==> src/rtl/reg_file_ctrl_pkg.sv <==
// Shared types and constants for the serial register-file controller.
// Holds the FSM state encoding and the default data word width.
package reg_file_ctrl_pkg;

    localparam int W_DEFAULT = 8;

    typedef enum logic [2:0] {
        ST_IDLE   = 3'd0,
        ST_WRITE  = 3'd1,
        ST_READ   = 3'd2,
        ST_RDWAIT = 3'd3,
        ST_RESP   = 3'd4
    } state_t;

    function automatic logic [1:0] id_onehot(input logic id);
        return id ? 2'b10 : 2'b01;
    endfunction

endpackage

==> src/rtl/rr_arb2.sv <==
// Two-way round-robin arbiter: a lone requester always wins, a tie goes to
// the priority holder, and every acceptance hands priority to the other side.
module rr_arb2 (
    input  logic       CLK,
    input  logic       RST,
    input  logic [1:0] req,
    input  logic       accept,
    output logic [1:0] gnt
);

    logic r_prio;

    always_comb begin
        gnt = 2'b00;
        case (req)
            2'b01:   gnt = 2'b01;
            2'b10:   gnt = 2'b10;
            2'b11:   gnt = r_prio ? 2'b10 : 2'b01;
            default: gnt = 2'b00;
        endcase
    end

    always_ff @(posedge CLK) begin
        if (RST) begin
            r_prio <= 1'b0;
        end else if (accept) begin
            r_prio <= gnt[0];
        end
    end

endmodule

==> src/rtl/reg_file_ctrl.sv <==
// Arbitrates two requesters onto a bit-serial register-file port: writes are
// shifted out LSB first, reads are shifted in and returned as a one-cycle strobe.
module reg_file_ctrl
    import reg_file_ctrl_pkg::*;
#(
    parameter int W = W_DEFAULT
) (
    input  logic           CLK,
    input  logic           RST,
    input  logic [1:0]     REQ_VALID,
    input  logic [1:0]     REQ_WR,
    input  logic [2*W-1:0] REQ_WDATA,
    output logic [1:0]     REQ_READY,
    output logic [1:0]     RSP_VALID,
    output logic [W-1:0]   RSP_RDATA,
    output logic           RF_WR_EN,
    output logic           RF_RD_EN,
    output logic           RF_DIN,
    input  logic           RF_DOUT,
    output state_t         DBG_STATE
);

    localparam int CW = (W > 1) ? $clog2(W) : 1;
    localparam logic [CW-1:0] CNT_LAST = CW'(W - 1);

    // Handshake: a requester holds VALID and its payload until it sees READY;
    // the transfer happens on the rising edge where VALID and READY are both high.

    state_t         r_state;
    logic [CW-1:0]  r_cnt;
    logic [W-1:0]   r_wdata;
    logic [W-2:0]   r_shift;
    logic [W-1:0]   r_rdata;
    logic           r_id;
    logic           r_wr_en;
    logic           r_rd_en;
    logic           r_din;
    logic [1:0]     r_rsp_valid;

    logic [1:0]     w_gnt;
    logic           w_idle;
    logic           w_accept;
    logic           w_sel;
    logic [W-1:0]   w_wdata_sel;
    logic [CW-1:0]  w_cnt_inc;

    assign w_idle      = (r_state == ST_IDLE);
    assign REQ_READY   = w_idle ? w_gnt : 2'b00;
    assign w_accept    = |(REQ_VALID & REQ_READY);
    assign w_sel       = w_gnt[1];
    assign w_wdata_sel = w_sel ? REQ_WDATA[2*W-1:W] : REQ_WDATA[W-1:0];
    assign w_cnt_inc   = r_cnt + CW'(1);

    rr_arb2 u_arb (
        .CLK    (CLK),
        .RST    (RST),
        .req    (REQ_VALID),
        .accept (w_accept),
        .gnt    (w_gnt)
    );

    always_ff @(posedge CLK) begin
        if (RST) begin
            r_state     <= ST_IDLE;
            r_cnt       <= '0;
            r_wdata     <= '0;
            r_shift     <= '0;
            r_rdata     <= '0;
            r_id        <= 1'b0;
            r_wr_en     <= 1'b0;
            r_rd_en     <= 1'b0;
            r_din       <= 1'b0;
            r_rsp_valid <= 2'b00;
        end else begin
            case (r_state)
                ST_IDLE: begin
                    if (w_accept) begin
                        r_id  <= w_sel;
                        r_cnt <= '0;
                        if (REQ_WR[w_sel]) begin
                            r_state <= ST_WRITE;
                            r_wdata <= w_wdata_sel;
                            r_wr_en <= 1'b1;
                            r_din   <= w_wdata_sel[0];
                        end else begin
                            r_state <= ST_READ;
                            r_rd_en <= 1'b1;
                        end
                    end
                end

                ST_WRITE: begin
                    if (r_cnt == CNT_LAST) begin
                        r_state <= ST_IDLE;
                        r_wr_en <= 1'b0;
                        r_din   <= 1'b0;
                    end else begin
                        r_cnt   <= w_cnt_inc;
                        r_din   <= r_wdata[1];
                        r_wdata <= r_wdata >> 1;
                    end
                end

                ST_READ: begin
                    // RF_DOUT lags RF_RD_EN by one cycle, so bit k arrives at count k+1.
                    if (r_cnt != '0) begin
                        r_shift[r_cnt - CW'(1)] <= RF_DOUT;
                    end
                    if (r_cnt == CNT_LAST) begin
                        r_state <= ST_RDWAIT;
                        r_rd_en <= 1'b0;
                    end else begin
                        r_cnt <= w_cnt_inc;
                    end
                end

                ST_RDWAIT: begin
                    r_rdata     <= {RF_DOUT, r_shift};
                    r_rsp_valid <= id_onehot(r_id);
                    r_state     <= ST_RESP;
                end

                ST_RESP: begin
                    r_rsp_valid <= 2'b00;
                    r_state     <= ST_IDLE;
                end

                default: begin
                    r_state     <= ST_IDLE;
                    r_wr_en     <= 1'b0;
                    r_rd_en     <= 1'b0;
                    r_din       <= 1'b0;
                    r_rsp_valid <= 2'b00;
                end
            endcase
        end
    end

    assign RSP_VALID = r_rsp_valid;
    assign RSP_RDATA = r_rdata;
    assign RF_WR_EN  = r_wr_en;
    assign RF_RD_EN  = r_rd_en;
    assign RF_DIN    = r_din;
    assign DBG_STATE = r_state;

endmodule

==> config.mk <==
export PLATFORM = ihp-sg13g2
export DESIGN_NAME = reg_file_ctrl
export DESIGN_NICKNAME = d
export VERILOG_FILES = /design/src/rtl/reg_file_ctrl_pkg.sv /design/src/rtl/rr_arb2.sv /design/src/rtl/reg_file_ctrl.sv
export SDC_FILE = /design/constraint.sdc
export NUM_CORES = 1
export LEC_CHECK = 0
export BUFFER_PORTS_ARGS = -buffer_cell sg13g2_buf_2
export CAP_MARGIN = 20
export CELL_PAD_IN_SITES_DETAIL_PLACEMENT = 1
export CELL_PAD_IN_SITES_GLOBAL_PLACEMENT = 2
export CORE_MARGIN = 17
export CORE_UTILIZATION = 40
export CTS_BUF_LIST = sg13g2_buf_16
export DETAILED_ROUTE_END_ITERATION = 10
export GPL_TIMING_DRIVEN = 0
export PLACE_DENSITY_LB_ADDON = 0.12
export SKIP_CTS_REPAIR_TIMING = 1
export SYNTH_ARGS = -nofsm -noshare
export SYNTH_HDL_FRONTEND = slang
export SYNTH_HIERARCHICAL = 1
export SYNTH_SLANG_ARGS = --single-unit
==> constraint.sdc <==
create_clock -name CLK -period 1.9 [get_ports CLK]
set_input_delay 0.285 -clock CLK [delete_from_list [all_inputs] [get_ports CLK]]
set_output_delay 0.285 -clock CLK [all_outputs]
set_load 0.02 [all_outputs]
======== Word-level counts from Yosys, hierarchy flattened ========
Index checks and enable logic that the tools add are counted.
word-level totals
  bits in registers ....................... 36
  input bits .............................. 23
  output and inout bits ................... 18
  logic and storage cells ................. 86
cells by class
  add/subtract/negate cells ............... 2
  order comparisons ....................... 3
  equality and inequality tests ........... 15
  multiplexer cells ....................... 34
  bitwise gates (word level) .............. 3
  reduce and logical (&&, ||, !) cells .... 18
operator list
  kind                 number
  $mux 8               4
  $pmux 8 s2           1
  $mux 3               5
  $pmux 3 s4           1
  $reduce_and 4->1     3
  $mux 1               11
  $ne 2x2->1 const B   5
  $pmux 1 s3           3
  $reduce_and 3->1     3
  $reduce_or 3->1      3
  $mux 2               4
  $bwmux 7             1
  $eq 3x2->1 const B   2
  $eq 3x3->1 const B   2
  $pmux 2 s3           1
  $pmux 3 s2           1
  $eq 2x2->1 const B   2
  $lt 3x4->1 const B   1
  $ne 2x1->1 const B   2
  $pmux 2 s2           1
  $reduce_and 2->1     2
  $reduce_bool 2->1    2
  $reduce_or 2->1      2
  $add 3x1->3 const B  1
  other kinds (11)     12

======== Longest topological paths before layout ========
Gate-level depths: netlist (run 1).
  word-level depth ........................ 7
  mapped depth ............................ 8
  depth with buffers taken out ............ 6

======== Cells and area by module ========
Netlist (run 1), hierarchy kept.
modules (own cells, without submodules)
  module         times used  cells each  area each (um^2)  sequential area each (um^2)
  reg_file_ctrl  1           222         3621.4            1665.6
  rr_arb2        1           9           121.6             49.0

======== Worst setup path before layout (run 1) ========
Ideal clock, no wire load.
  path type ............................... input to register
  from .................................... in REQ_VALID[0]
  to ...................................... reg r_wdata[1]
  setup time .............................. 0.120 ns
  arrival ................................. 1.065 ns
  data required time ...................... 1.780 ns
  slack ................................... 0.715 ns
  stages .................................. 8
  buffers on the path ..................... 2
  path through ............................ nand2b_1 and2_1 mux2_1 nand3b_1 buf_2 buf_4 a221oi_1 nand2b_1
between the ends
  longest elaborated chain between the ends .. 7
  elaborated cells on any way between the ends .. 16
  those cells by class .................... 5 x eq/ne; 8 x mux; 1 x bitwise; 2 x reduce/logical
RTL lines
  element                                          RTL line              source
  start, declared                                  reg_file_ctrl.sv:10   input logic [1:0] REQ_VALID,
  $eq 2x2->1 / $eq 2x1->1 (equally long branches)  rr_arb2.sv:15         case (req)
  $pmux 2 s3 *                                     rr_arb2.sv:15
  via w_gnt[1]                                     reg_file_ctrl.sv:40   logic [1:0] w_gnt;
  $mux 2                                           reg_file_ctrl.sv:48   assign REQ_READY = w_idle ? w_gnt : 2'b00;
  $and 2x2->2                                      reg_file_ctrl.sv:49   assign w_accept = |(REQ_VALID & REQ_READY);
  $reduce_or 2->1                                  reg_file_ctrl.sv:49
  $ne 2x1->1 (no source line)                      n/a
  $reduce_and 4->1 (no source line)                n/a
  end signal, assigned                             reg_file_ctrl.sv:82   r_wdata <= w_wdata_sel;
  end signal, assigned                             reg_file_ctrl.sv:100  r_wdata <= r_wdata >> 1;
  end, declared                                    reg_file_ctrl.sv:31   logic [W-1:0] r_wdata;
Mark *: on every way through the listed nets, which the timed path passes. The rest lies on a longest branch. The select of a mux whose other input is x is not followed.
A chain may end at the register's enable or synchronous reset.

======== Worst setup path in the final report (run 1) ========
  from .................................... reg r_state[2] (netlist: DBG_STATE[2])
  to ...................................... reg r_wdata[6]
between the ends
  longest elaborated chain between the ends .. 6
  elaborated cells on any way between the ends .. 11
  those cells by class .................... 4 x eq/ne; 2 x mux; 1 x bitwise; 4 x reduce/logical
RTL lines
  element                            RTL line                                  source
  start, declared                    reg_file_ctrl.sv:29                       state_t r_state;
  start signal, assigned             reg_file_ctrl.sv:64                       r_state <= ST_IDLE;
  start signal, assigned             reg_file_ctrl.sv:81                       r_state <= ST_WRITE;
  start signal, assigned             reg_file_ctrl.sv:86                       r_state <= ST_READ;
  $logic_not 3->1                    reg_file_ctrl.sv:47, reg_file_ctrl.sv:75
  $mux 2                             reg_file_ctrl.sv:48
  $and 2x2->2                        reg_file_ctrl.sv:49
  $reduce_or 2->1                    reg_file_ctrl.sv:49
  $ne 2x1->1 (no source line)        n/a
  $reduce_and 4->1 (no source line)  n/a
Parallel ways exist; a longest one is shown, timed or not.

==> results of run 1 <==
-- layout make-up --
cell class / count / area, sq um
multi-input combinational: 171 / 1780
buffer: 16 / 196
clock inverter: 5 / 27.2
fill: 628 / 4200
tie: 35 / 254
inverter: 7 / 38.1
sequential: 35 / 1710
timing repair buffer: 53 / 457
clock buffer: 9 / 408
-- worst reg2reg max path, delay by kind of cell (launching register included) --
family | cells | stage delay, ns
compound gates | 1 | 0.19
simple gates | 3 | 0.52
buf+inv | 4 | 0.53
flops | 1 | 0.20
-- state kept, by name (all words and copies together), names as in the netlist, 2 cells and up --
| name | count |
|---|---|
| DBG_STATE | 3 |
| RSP_RDATA | 8 |
| RSP_VALID | 2 |
| r_cnt | 3 |
| r_shift | 7 |
| r_wdata | 7 |
-- power breakdown --
group          total, mW  switching, mW  internal [mW]
Combinational      0.384          0.220          0.164
Sequential          1.10         0.0267           1.07
Clock              0.960          0.266          0.694
-- Yosys cell counts --
library cell,instances
dfrbpq_1,35
nand2_1,26
mux2_1,18
a21oi_1,17
and2_1,17
nand4_1,14
nand3_1,13
a221oi_1,11
nand2b_1,11
o21ai_1,9
nor2b_1,8
inv_1,7
buf_1,6
buf_2,6
nor2_1,6
nor3_1,5
or2_1,4
a22oi_1,3
nor2_2,3
buf_4,2
tiehi,2
a21o_1,1
and4_1,1
buf_16,1
buf_8,1
nand2_2,1
nand3b_1,1
nor3_2,1
xor2_1,1
-- worst max-delay path by stage --
| stage | startpoint | to |
|---|---|---|
| 2_1_floorplan | REQ_VALID[0] | r_wdata[1] |
| 3_5_place_dp | REQ_VALID[0] | r_wdata[7] |
| 4_1_cts | DBG_STATE[2] | r_wdata[6] |
| 3_3_place_gp | REQ_VALID[0] | r_wdata[6] |
| 5_1_grt | DBG_STATE[2] | r_wdata[6] |
| 6_report | DBG_STATE[2] | r_wdata[6] |
-- kinds of logic after synthesis --
logic type	Yosys count	synth area share, %
multiplexers	18	8.73
AO/OA/AOI/OAI	41	11.8
XOR/XNOR	1	0.388
buffers and inverters	23	6.25
other	2	0.388
flip-flops	35	45.8
AND/OR/NAND/NOR	111	26.7
-- stage by stage --
stage	total power, mW	cell area (sq um)	hold WS, ns	setup WS, ns	util (%)
4_1_cts	2.46	4880	0.281	0.343	53.7
3_3_place_gp	1.46	4350	0.280	0.485	47.9
3_5_place_dp	1.49	4440	0.289	0.313	48.9
5_1_grt	2.53	4880	0.276	0.208	53.7
6_report	2.44	4880	0.283	0.340	53.7
2_1_floorplan	1.36	3980	0.273	0.715	-
-- metal layers --
layer   track usage, %  up-vias
Metal2            19.1      848
Metal3            9.95       27
Metal5               0        -
Metal4               0        0
Metal1               -     1003
==> out/results.tsv, run 1 <==
stage	metric	value	unit
global_routing	grt_start_max_net_pins	9	
synthesis	synth_seq_cells	35	
sta	fin_tns_setup	0	ns
synthesis	synth.avg_cell_area	16.2	sq um
worst_setup_path	worstReg2RegEnd	r_wdata[6]	
synthesis	count_of_yosys_warnings_during_synthesis	4	
floorplanning	i_o_pin_count	41	
cells_and_area	antenna-diode-count	0	
drt	wl_metal4	115	microns
worst_setup_path	timing.reg2reg.setup_slack	0.34	ns
synthesis	yosys.area.top_type_share	45.8	%
drt	top_layer_used	Metal4	
clocking	cts-root-to-sink-buffers	2	
global_routing	via_count_of_the_first_global_routing_pass	2034	
synthesis	post_synth_main_area_contributors	dfrbpq_1 46%, mux2_1 8.7%, nand2_1 5.0%	
worst_setup_path	cp_num_cells	8	
worst_setup_path	worstSetupEndpointType	flop	
drt	detail_route.iter0.violations	130	
global_routing	initial_antenna_violation_count	0	
sta	maxSlewViolCount	0	
clocking	tritoncts_clock_tree	done	
sta	hold_violations	0	
run	drv_cap	0	
pwr	vdd_drop_max	6.61	mV
placement	placed_cells_incl_taps	317	
worst_setup_path	crit_path_max_fanout	8	
floorplanning	die-width	131	microns
pwr	static-leakage-power	260	nW
worst_setup_path	criticalPathCategory	reg -> reg	
status	run_status	finished clean	
drt	detail_route.wirelength.metal2	4750	microns
floorplanning	nWellTaps	0	
drt	firstDrtPassIters	4	
worst_setup_path	slowest_delay	0.21	ns
worst_setup_path	path_cells	buf_16, buf_1, nor2_2, nand3_1, buf_4, buf_1, a221oi_1, nand2b_1	
worst_setup_path	crit_top_cell	buf_1	
worst_setup_path	cp_top_family	buffers and inverters	
synthesis	netlist-cell-type-count	29	
drt	mean_number_of_vias_per_cell	5.67	
sta	setup_violations	0	
sta	setup_repair_after_global_routing_missed_its_margin	false	
sta	achievable_frequency	641	MHz
cells_and_area	final_layout_size_suffix_gt1_share	19.3	%
worst_setup_path	worstPathArrival	1.60	ns
global_routing	grt_pass1_wl	13200	microns
worst_setup_path	rr_startpoint	DBG_STATE[2]	
clocking	worst_setup_hold_path_clk_slew	0.02	ns
clocking	cts.htree.levels	3	
cells_and_area	layout_commonest_cell	buf_2	
sta	relSlewSlack	90.0	%
sta	tightestPinTransition	0.252	ns
floorplanning	fp-row-count	25	
synthesis	postSynthCellCount	231	
floorplanning	core_box_area	9070	sq um
global_routing	global_route.overflow_total	0	
clocking	cts.sink_count	35	
placement	port_buffers	40	
synthesis	yosys.area.top_type	dfrbpq_1	
pwr	pwr_density_cell	501	nW/um^2
min_path	min-delay-start	RST	
sta	period_needed	1.56	ns
sta	period_share	82.1	%
worst_setup_path	reg2reg_depth	8	
clocking	cts-buffers-inserted	9	
worst_setup_path	crit_slowest_cell	nor2_2	
floorplanning	die_height	131	microns
cells_and_area	finish.cell_count_without_fillers	331	
placement	hpwl	6600	microns
sta	finClkSkew	0.0106	ns
worst_setup_path	combined_buffer_and_inverter_count_along_the_critical_path	4	
drt	dr_total_vias	1878	
drt	post_route_drc	0	
synthesis	mappedNetlistArea	3740	sq um
worst_setup_path	critPathLaunchType	flop	
cells_and_area	final_cell_mix	46 x buf_2, 35 x dfrbpq_1, 35 x tiehi	
clocking	cts_root_buffer	buf_16	
cells_and_area	layout-area-overhead-vs-synth	30.2	%
drt	drt-wirelength-per-cell	25.0	microns
sta	max_fanout_violation_count	0	
floorplanning	initial_core_util	41.3	%
global_routing	globalRouteTotalUtil	6.95	%
clocking	clk_latency	0.16	ns
placement	gp_congestion	0.524	
worst_setup_path	cp.required	1.94	ns
min_path	hold_path_depth	2	
drt	ant_nets	0	
drt	routed-wl-metal3	3410	microns
synthesis	seq_area_frac_synth	45.8	%
drt	drt-total-wl	8280	microns
cells_and_area	design.final.nets	351	
min_path	worst_hold_path.endpoint	u_arb/r_prio	
min_path	timing.hold.worst.class	in -> reg	
floorplanning	floorplan.die_area	17100	sq um
Note: power is estimated with default switching activity, not from simulation.
==> run 2: changes to the inputs <==
ABC_AREA = 1   (was unset)
CORE_UTILIZATION = 35   (was 40)
clock period = 1.6 ns   (was 1.9 ns; I/O delays follow)
==> run 2 against run 1 <==
  * First-iteration DRC count shrank 58%
  * Global-route usage shrank 0.88 points
  * Register-to-register slack lost 0.17 ns
  * Sequential share of layout area grew 1.7 points
  * Synthesized cell count grew 0.87%
  * Cell area shrank 4.7%
  * Worst setup slack lost 0.22 ns
  * Count of clock-buffer cells in the layout is the same
  * Synthesized area shrank 6.4%
  * Critical path type is now reg -> out
  * Critical endpoint is now REQ_READY[1]
==> out/results.tsv, run 2 <==
stage	metric	value	unit	change
drt	detail_route.wirelength.metal2	3960	microns	-17%
drt	routed-wl-metal3	3280	microns	-3.8%
worst_setup_path	critPathLaunchType	flop		
drt	wl_metal4	69	microns	-40%
cells_and_area	final_util	49.5	%	-4.3 points
sta	hold_violations	0		unchanged
clocking	clk_latency	0.16	ns	about the same
worst_setup_path	criticalPathCategory	reg -> out		
placement	post_dp_cell_area	4160	sq um	-6.3%
drt	firstDrtPassIters	4		unchanged
cells_and_area	fillers	670		+6.7%
floorplanning	initial_core_util	37.3	%	-4.0 points
floorplanning	core_box_area	9390	sq um	+3.5%
clocking	cts.sink_count	35		unchanged
pwr	static-leakage-power	291	nW	+12%
synthesis	synth.most_common_cell	a21oi_1		
status	run_status	finished clean		
min_path	timing.hold.worst.class	in -> reg		
floorplanning	floorplan.die_area	18000	sq um	+5.1%
sta	period_needed	1.48	ns	
synthesis	mappedNetlistArea	3500	sq um	-6.4%
synthesis	synth_seq_cells	35		unchanged
worst_setup_path	worstPathArrival	1.24	ns	-0.36 ns
synthesis	seq_area_frac_synth	49.0	%	+3.2 points
sta	relSlewSlack	88.3	%	-1.7 points
clocking	tritoncts_clock_tree	done		
placement	hpwl	5760	microns	-13%
synthesis	post_synth_main_area_contributors	dfrbpq_1 49%, a21oi_1 9.6%, o21ai_1 5.2%		
placement	placed_cells_incl_taps	314		-0.95%
global_routing	grt_pass1_wl	11700	microns	-11%
floorplanning	fp-row-count	25		unchanged
worst_setup_path	crit_path_max_fanout	8		unchanged
cells_and_area	largest_reg_flops	8		unchanged
floorplanning	i_o_pin_count	41		unchanged
synthesis	yosys.area.top_type_share	49.0	%	+3.2 points
cells_and_area	final_layout_size_suffix_gt1_share	26.7	%	+7.4 points
synthesis	synth.cells.most_frequent	37 x a21oi_1, 35 x dfrbpq_1, 26 x inv_1		
cells_and_area	layout_commonest_cell	buf_2		
sta	finClkSkew	0.00363	ns	-0.00699 ns
cells_and_area	post-route-cell-area	4650	sq um	-4.7%
drt	drt-wirelength-per-cell	21.9	microns	-12%
drt	top_layer_used	Metal4		
clocking	cts-root-to-sink-buffers	2		unchanged
cells_and_area	multiInputGateArea	1520	sq um	-14%
cells_and_area	design.final.nets	353		+0.57%
global_routing	globalRouteTotalUtil	6.07	%	-0.88 points
pwr	vdd_drop_max	6.92	mV	+4.6%
global_routing	via_count_of_the_first_global_routing_pass	1918		-5.7%
synthesis	synthFlopType	dfrbpq_1		
synthesis	yosys.area.top_type	dfrbpq_1		
clocking	cts_root_buffer	buf_16		
sta	period_share	92.3	%	
floorplanning	nWellTaps	0		unchanged
worst_setup_path	cp.required	1.36	ns	-0.58 ns
synthesis	count_of_yosys_warnings_during_synthesis	4		unchanged
global_routing	grt_start_max_net_pins	9		unchanged
floorplanning	die-width	134	microns	+2.5%
cells_and_area	register_area	1710	sq um	unchanged
drt	drt-total-wl	7310	microns	-12%
cells_and_area	finish.cell_count_without_fillers	333		+0.60%
cells_and_area	antenna-diode-count	0		unchanged
floorplanning	die_height	134	microns	+2.5%
clocking	worst_setup_hold_path_clk_slew	0.02	ns	about the same
run	drv_cap	0		unchanged
cells_and_area	final_cell_mix	43 x buf_2, 37 x a21oi_1, 35 x dfrbpq_1, 35 x tiehi, 31 x inv_1		
clocking	cts.htree.levels	3		unchanged
cells_and_area	layout-area-overhead-vs-synth	32.7	%	
synthesis	synth.avg_cell_area	15.0	sq um	-7.2%
drt	post_route_drc	0		unchanged
sta	achievable_frequency	677	MHz	
worst_setup_path	worstSetupEndpointType	primary output		
drt	dr_total_vias	1745		-7.1%
drt	detail_route.iter0.violations	54		-58%
placement	gp_congestion	0.484		-7.7%
sta	setup_violations	0		unchanged
global_routing	global_route.overflow_total	0		unchanged
synthesis	netlist-cell-type-count	25		-14%
sta	tightestPinTransition	0.293	ns	+0.0415 ns
clocking	cts-buffers-inserted	9		unchanged
drt	ant_nets	0		unchanged
synthesis	postSynthCellCount	233		+0.87%
sta	maxSlewViolCount	0		unchanged
drt	mean_number_of_vias_per_cell	5.24		-7.6%
global_routing	initial_antenna_violation_count	0		unchanged
pwr	pwr_density_cell	785	nW/um^2	+57%
sta	max_fanout_violation_count	0		unchanged
placement	port_buffers	40		unchanged
[run 2: cell count changes after synthesis, sizes merged, moves of 10 or more]
cell    before  now
inv          7   30
a21oi       17   38
and2        17    0
mux2        18    2
nand4       14    0
nor2         9   20
o21ai        9   20
a221oi      11    1
[run 2: kinds of logic (layout without fill, tap and decap cells)]
family	after synthesis	count (layout)	synth area share (%)
other	2	35	0.415
AO/OA/AOI/OAI	62	62	16.5
flip-flops	35	35	49.0
XOR/XNOR	1	1	0.415
multiplexers	2	2	1.04
buffers and inverters	37	104	7.20
AND/OR/NAND/NOR	94	94	25.4
[run 2: report_power, final]
group	switching (mW)	total, mW	internal [mW]
Combinational	0.594	0.967	0.373
Sequential	0.0951	1.55	1.45
Clock	0.311	1.14	0.825
[run 2: stage by stage]
stage	setup slack (ns)	power (mW)	hold slack, ns	setup TNS, ns
2_1_floorplan	0.282	2.21	0.266	0
3_3_place_gp	0.173	2.45	0.277	0
3_5_place_dp	-0.119	2.48	0.278	-0.136
4_1_cts	-0.105	3.64	0.256	-0.136
5_1_grt	-0.00619	3.85	0.270	-0.0122
6_report	0.123	3.65	0.272	0
[run 2: critical path, stage by stage, from the launching register on]
cell	delay (ns)
dfrbpq_1	0.21
inv_4	0.04
a21oi_1	0.10
buf_8	0.10
buf_2	0.11
buf_1	0.13
buf_4	0.14
nor2b_2	0.13
buf_2	0.12
[run 2: final timing paths]
| check | from | to | slack (ns) | cells past startpoint |
|---|---|---|---|---|
| setup / recovery | u_arb/r_prio | REQ_READY[1] | 0.12 | 8 |
| hold / removal | RST | u_arb/r_prio | 0.27 | 4 |
| setup reg to reg | u_arb/r_prio | r_wdata[3] | 0.17 | 12 |
| hold reg to reg | r_shift[1] | RSP_RDATA[1] | 0.28 | 2 |
[run 2: final cells by class]
type / instances / area share, %
clock buffer: 9 / 8.79
multi-input combinational: 159 / 32.8
sequential: 35 / 36.9
buffer: 7 / 1.52
inverter: 30 / 3.90
timing repair buffer: 53 / 10.0
tie: 35 / 5.47
clock inverter: 5 / 0.586
[run 2: routing by layer]
metal   GRT usage, %  vias to the layer above
Metal3          10.0                       12
Metal5             0                        -
Metal2          14.7                      771
Metal4        0.0522                        0
Metal1             -                      962
==> run 3: changes to the inputs <==
SETUP_SLACK_MARGIN = 0.15   (was unset)
clock period = 1.48 ns   (was 1.6 ns; I/O delays follow)
==> run 3 against run 2 <==
  * Combinational power increased by 21%
  * Routed wire length rose by 3.0%
  * Global-route usage stayed put
  * Count of clock-buffer cells in the layout did not move
  * Core utilization increased by 1.7 points
  * Final cell count is 2.1% higher
  * Clock power increased by 8%
  * Sequential power up 8%
  * Largest power group unchanged
==> out/results.tsv, run 3 (synthesized netlist as in run 2, its figures left out) <==
stage	metric	value	unit	change
floorplanning	i_o_pin_count	41		unchanged
cells_and_area	final_cell_mix	50 x buf_2, 36 x a21oi_1, 35 x tiehi		
drt	firstDrtPassIters	4		unchanged
drt	routed-wl-metal3	3300	microns	+0.61%
global_routing	via_count_of_the_first_global_routing_pass	1918		unchanged
worst_setup_path	criticalPathCategory	reg -> reg		
floorplanning	fp-row-count	25		unchanged
pwr	totalPowerFinal	4.06	mW	+11%
worst_setup_path	cp.required	1.51	ns	+0.15 ns
sta	fin_tns_setup	0	ns	unchanged
cells_and_area	layout_commonest_cell	buf_2		
sta	achievable_frequency	786	MHz	
global_routing	globalRouteTotalUtil	6.07	%	unchanged
drt	detail_route.wirelength.metal2	4160	microns	+5.1%
cells_and_area	layout-area-overhead-vs-synth	37.3	%	
sta	maxSlewViolCount	0		unchanged
drt	drt-total-wl	7530	microns	+3.0%
drt	mean_number_of_vias_per_cell	5.16		-1.6%
clocking	cts_root_buffer	buf_16		
sta	tightestPinTransition	0.267	ns	-0.0268 ns
floorplanning	initial_core_util	37.3	%	unchanged
floorplanning	floorplan.die_area	18000	sq um	unchanged
clocking	worst_setup_hold_path_clk_slew	0.02	ns	about the same
sta	hold_violations	0		unchanged
worst_setup_path	worstReg2RegEnd	r_wdata[6]		
cells_and_area	finish.cell_count_without_fillers	340		+2.1%
sta	setup_repair_after_global_routing_missed_its_margin	false		
worst_setup_path	reg2reg_depth	11		-1
clocking	tritoncts_clock_tree	done		
sta	fin_ws	0.208	ns	+0.0853 ns
placement	port_buffers	40		unchanged
cells_and_area	final_layout_size_suffix_gt1_share	32.1	%	+5.3 points
global_routing	global_route.overflow_total	0		unchanged
pwr	vdd_drop_max	8.32	mV	+20%
worst_setup_path	crit_path_start	u_arb/r_prio		
cells_and_area	largest_reg_flops	8		unchanged
worst_setup_path	worstSetupEndpointType	flop		
cells_and_area	antenna-diode-count	0		unchanged
clocking	cts-buffers-inserted	9		unchanged
cells_and_area	final_util	51.2	%	+1.7 points
clocking	cts.htree.levels	3		unchanged
sta	max_fanout_violation_count	0		unchanged
sta	period_share	85.9	%	
placement	gp_congestion	0.484		unchanged
run	drv_cap	0		unchanged
worst_setup_path	critPathLaunchType	flop		
worst_setup_path	timing.reg2reg.setup_slack	0.21	ns	+0.04 ns
worst_setup_path	rr_startpoint	u_arb/r_prio		
sta	period_needed	1.27	ns	
worst_setup_path	worstSetupEndpoint	r_wdata[6]		
clocking	clk_latency	0.16	ns	about the same
clocking	cts-root-to-sink-buffers	2		unchanged
placement	hpwl	5760	microns	unchanged
clocking	cts.sink_count	35		unchanged
drt	detail_route.iter0.violations	60		+11%
cells_and_area	design.final.nets	360		+2.0%
floorplanning	die_height	134	microns	unchanged
pwr	pwr_density_cell	845	nW/um^2	+7.7%
sta	setup_violations	0		unchanged
drt	wl_metal4	65	microns	-5.8%
worst_setup_path	crit_path_max_fanout	8		unchanged
sta	relSlewSlack	89.4	%	+1.1 points
floorplanning	core_box_area	9390	sq um	unchanged
global_routing	initial_antenna_violation_count	0		unchanged
global_routing	grt_pass1_wl	11700	microns	unchanged
pwr	static-leakage-power	286	nW	-1.9%
drt	drt-wirelength-per-cell	22.1	microns	+0.86%
global_routing	grt_start_max_net_pins	9		unchanged
min_path	timing.hold.worst.class	in -> reg		
status	run_status	finished clean		
sta	finClkSkew	0.00240	ns	-0.00122 ns
floorplanning	nWellTaps	0		unchanged
drt	dr_total_vias	1754		+0.52%
drt	post_route_drc	0		unchanged
drt	ant_nets	0		unchanged
floorplanning	die-width	134	microns	unchanged
placement	placed_cells_incl_taps	314		unchanged
worst_setup_path	worstPathArrival	1.30	ns	+0.06 ns
cells_and_area	fillers	654		-2.4%
placement	dp_slack	-0.221	ns	-0.102 ns
-- run 3: cell types whose count changed in the layout (fill, tap and decap cells not counted), moves of 3 or more --
cell	change
nor2b_1	-4
nor2_1	-3
nor2b_2	+4
nor2_2	+3
buf_8	+4
buf_1	-3
buf_2	+7
-- run 3: stage by stage --
step           hold slack (ns)  area [sq um]
2_1_floorplan            0.266          3740
3_3_place_gp             0.277          4100
3_5_place_dp             0.278          4160
4_1_cts                  0.238          4600
5_1_grt                  0.252          4810
6_report                 0.254          4810
-- run 3: worst min path at each step --
stage,end,slack [ns],start,cells past startpoint
after floorplan,RSP_RDATA[6],0.27,r_shift[6],2
after global placement,RSP_RDATA[1],0.28,r_shift[1],2
after detailed placement,RSP_RDATA[1],0.28,r_shift[1],2
after CTS,u_arb/r_prio,0.24,RST,4
after global routing,u_arb/r_prio,0.25,RST,4
final,u_arb/r_prio,0.25,RST,4
-- run 3: worst max-delay path, cell delays in order, from the launching register on --
cell and delay, ns:
dfrbpq_2 0.19, inv_4 0.03, a21oi_2 0.06, buf_8 0.09, buf_8 0.08, o21ai_1 0.15, nor2_2 0.08, nor2_2 0.07
nand2_2 0.13, buf_2 0.12, nor2b_1 0.08, nor3_2 0.05
-- run 3: power breakdown --
part	switching (mW)	total [mW]	internal (mW)
registers	0.101	1.67	1.57
logic	0.681	1.17	0.487
clock network	0.335	1.23	0.891
-- run 3: area by class of cell --
| class | instances | area, sq um | area share, % |
|---|---|---|---|
| buffer | 7 | 87.1 | 1.81 |
| clock buffer | 9 | 408 | 8.49 |
| clock inverter | 5 | 27.2 | 0.566 |
| inverter | 30 | 181 | 3.77 |
| multi-input combinational | 159 | 1560 | 32.5 |
| sequential | 35 | 1720 | 35.7 |
| tie | 35 | 254 | 5.28 |
| timing repair buffer | 60 | 572 | 11.9 |
-- run 3: per-layer routing --
metal / GRT usage (%) / vias to the layer above / share of wire (%)
Metal5: 0 / - / 0
Metal4: 0.0522 / 0 / 0.86
Metal3: 10.0 / 12 / 44
Metal2: 14.7 / 768 / 55
Metal1: - / 974 / -
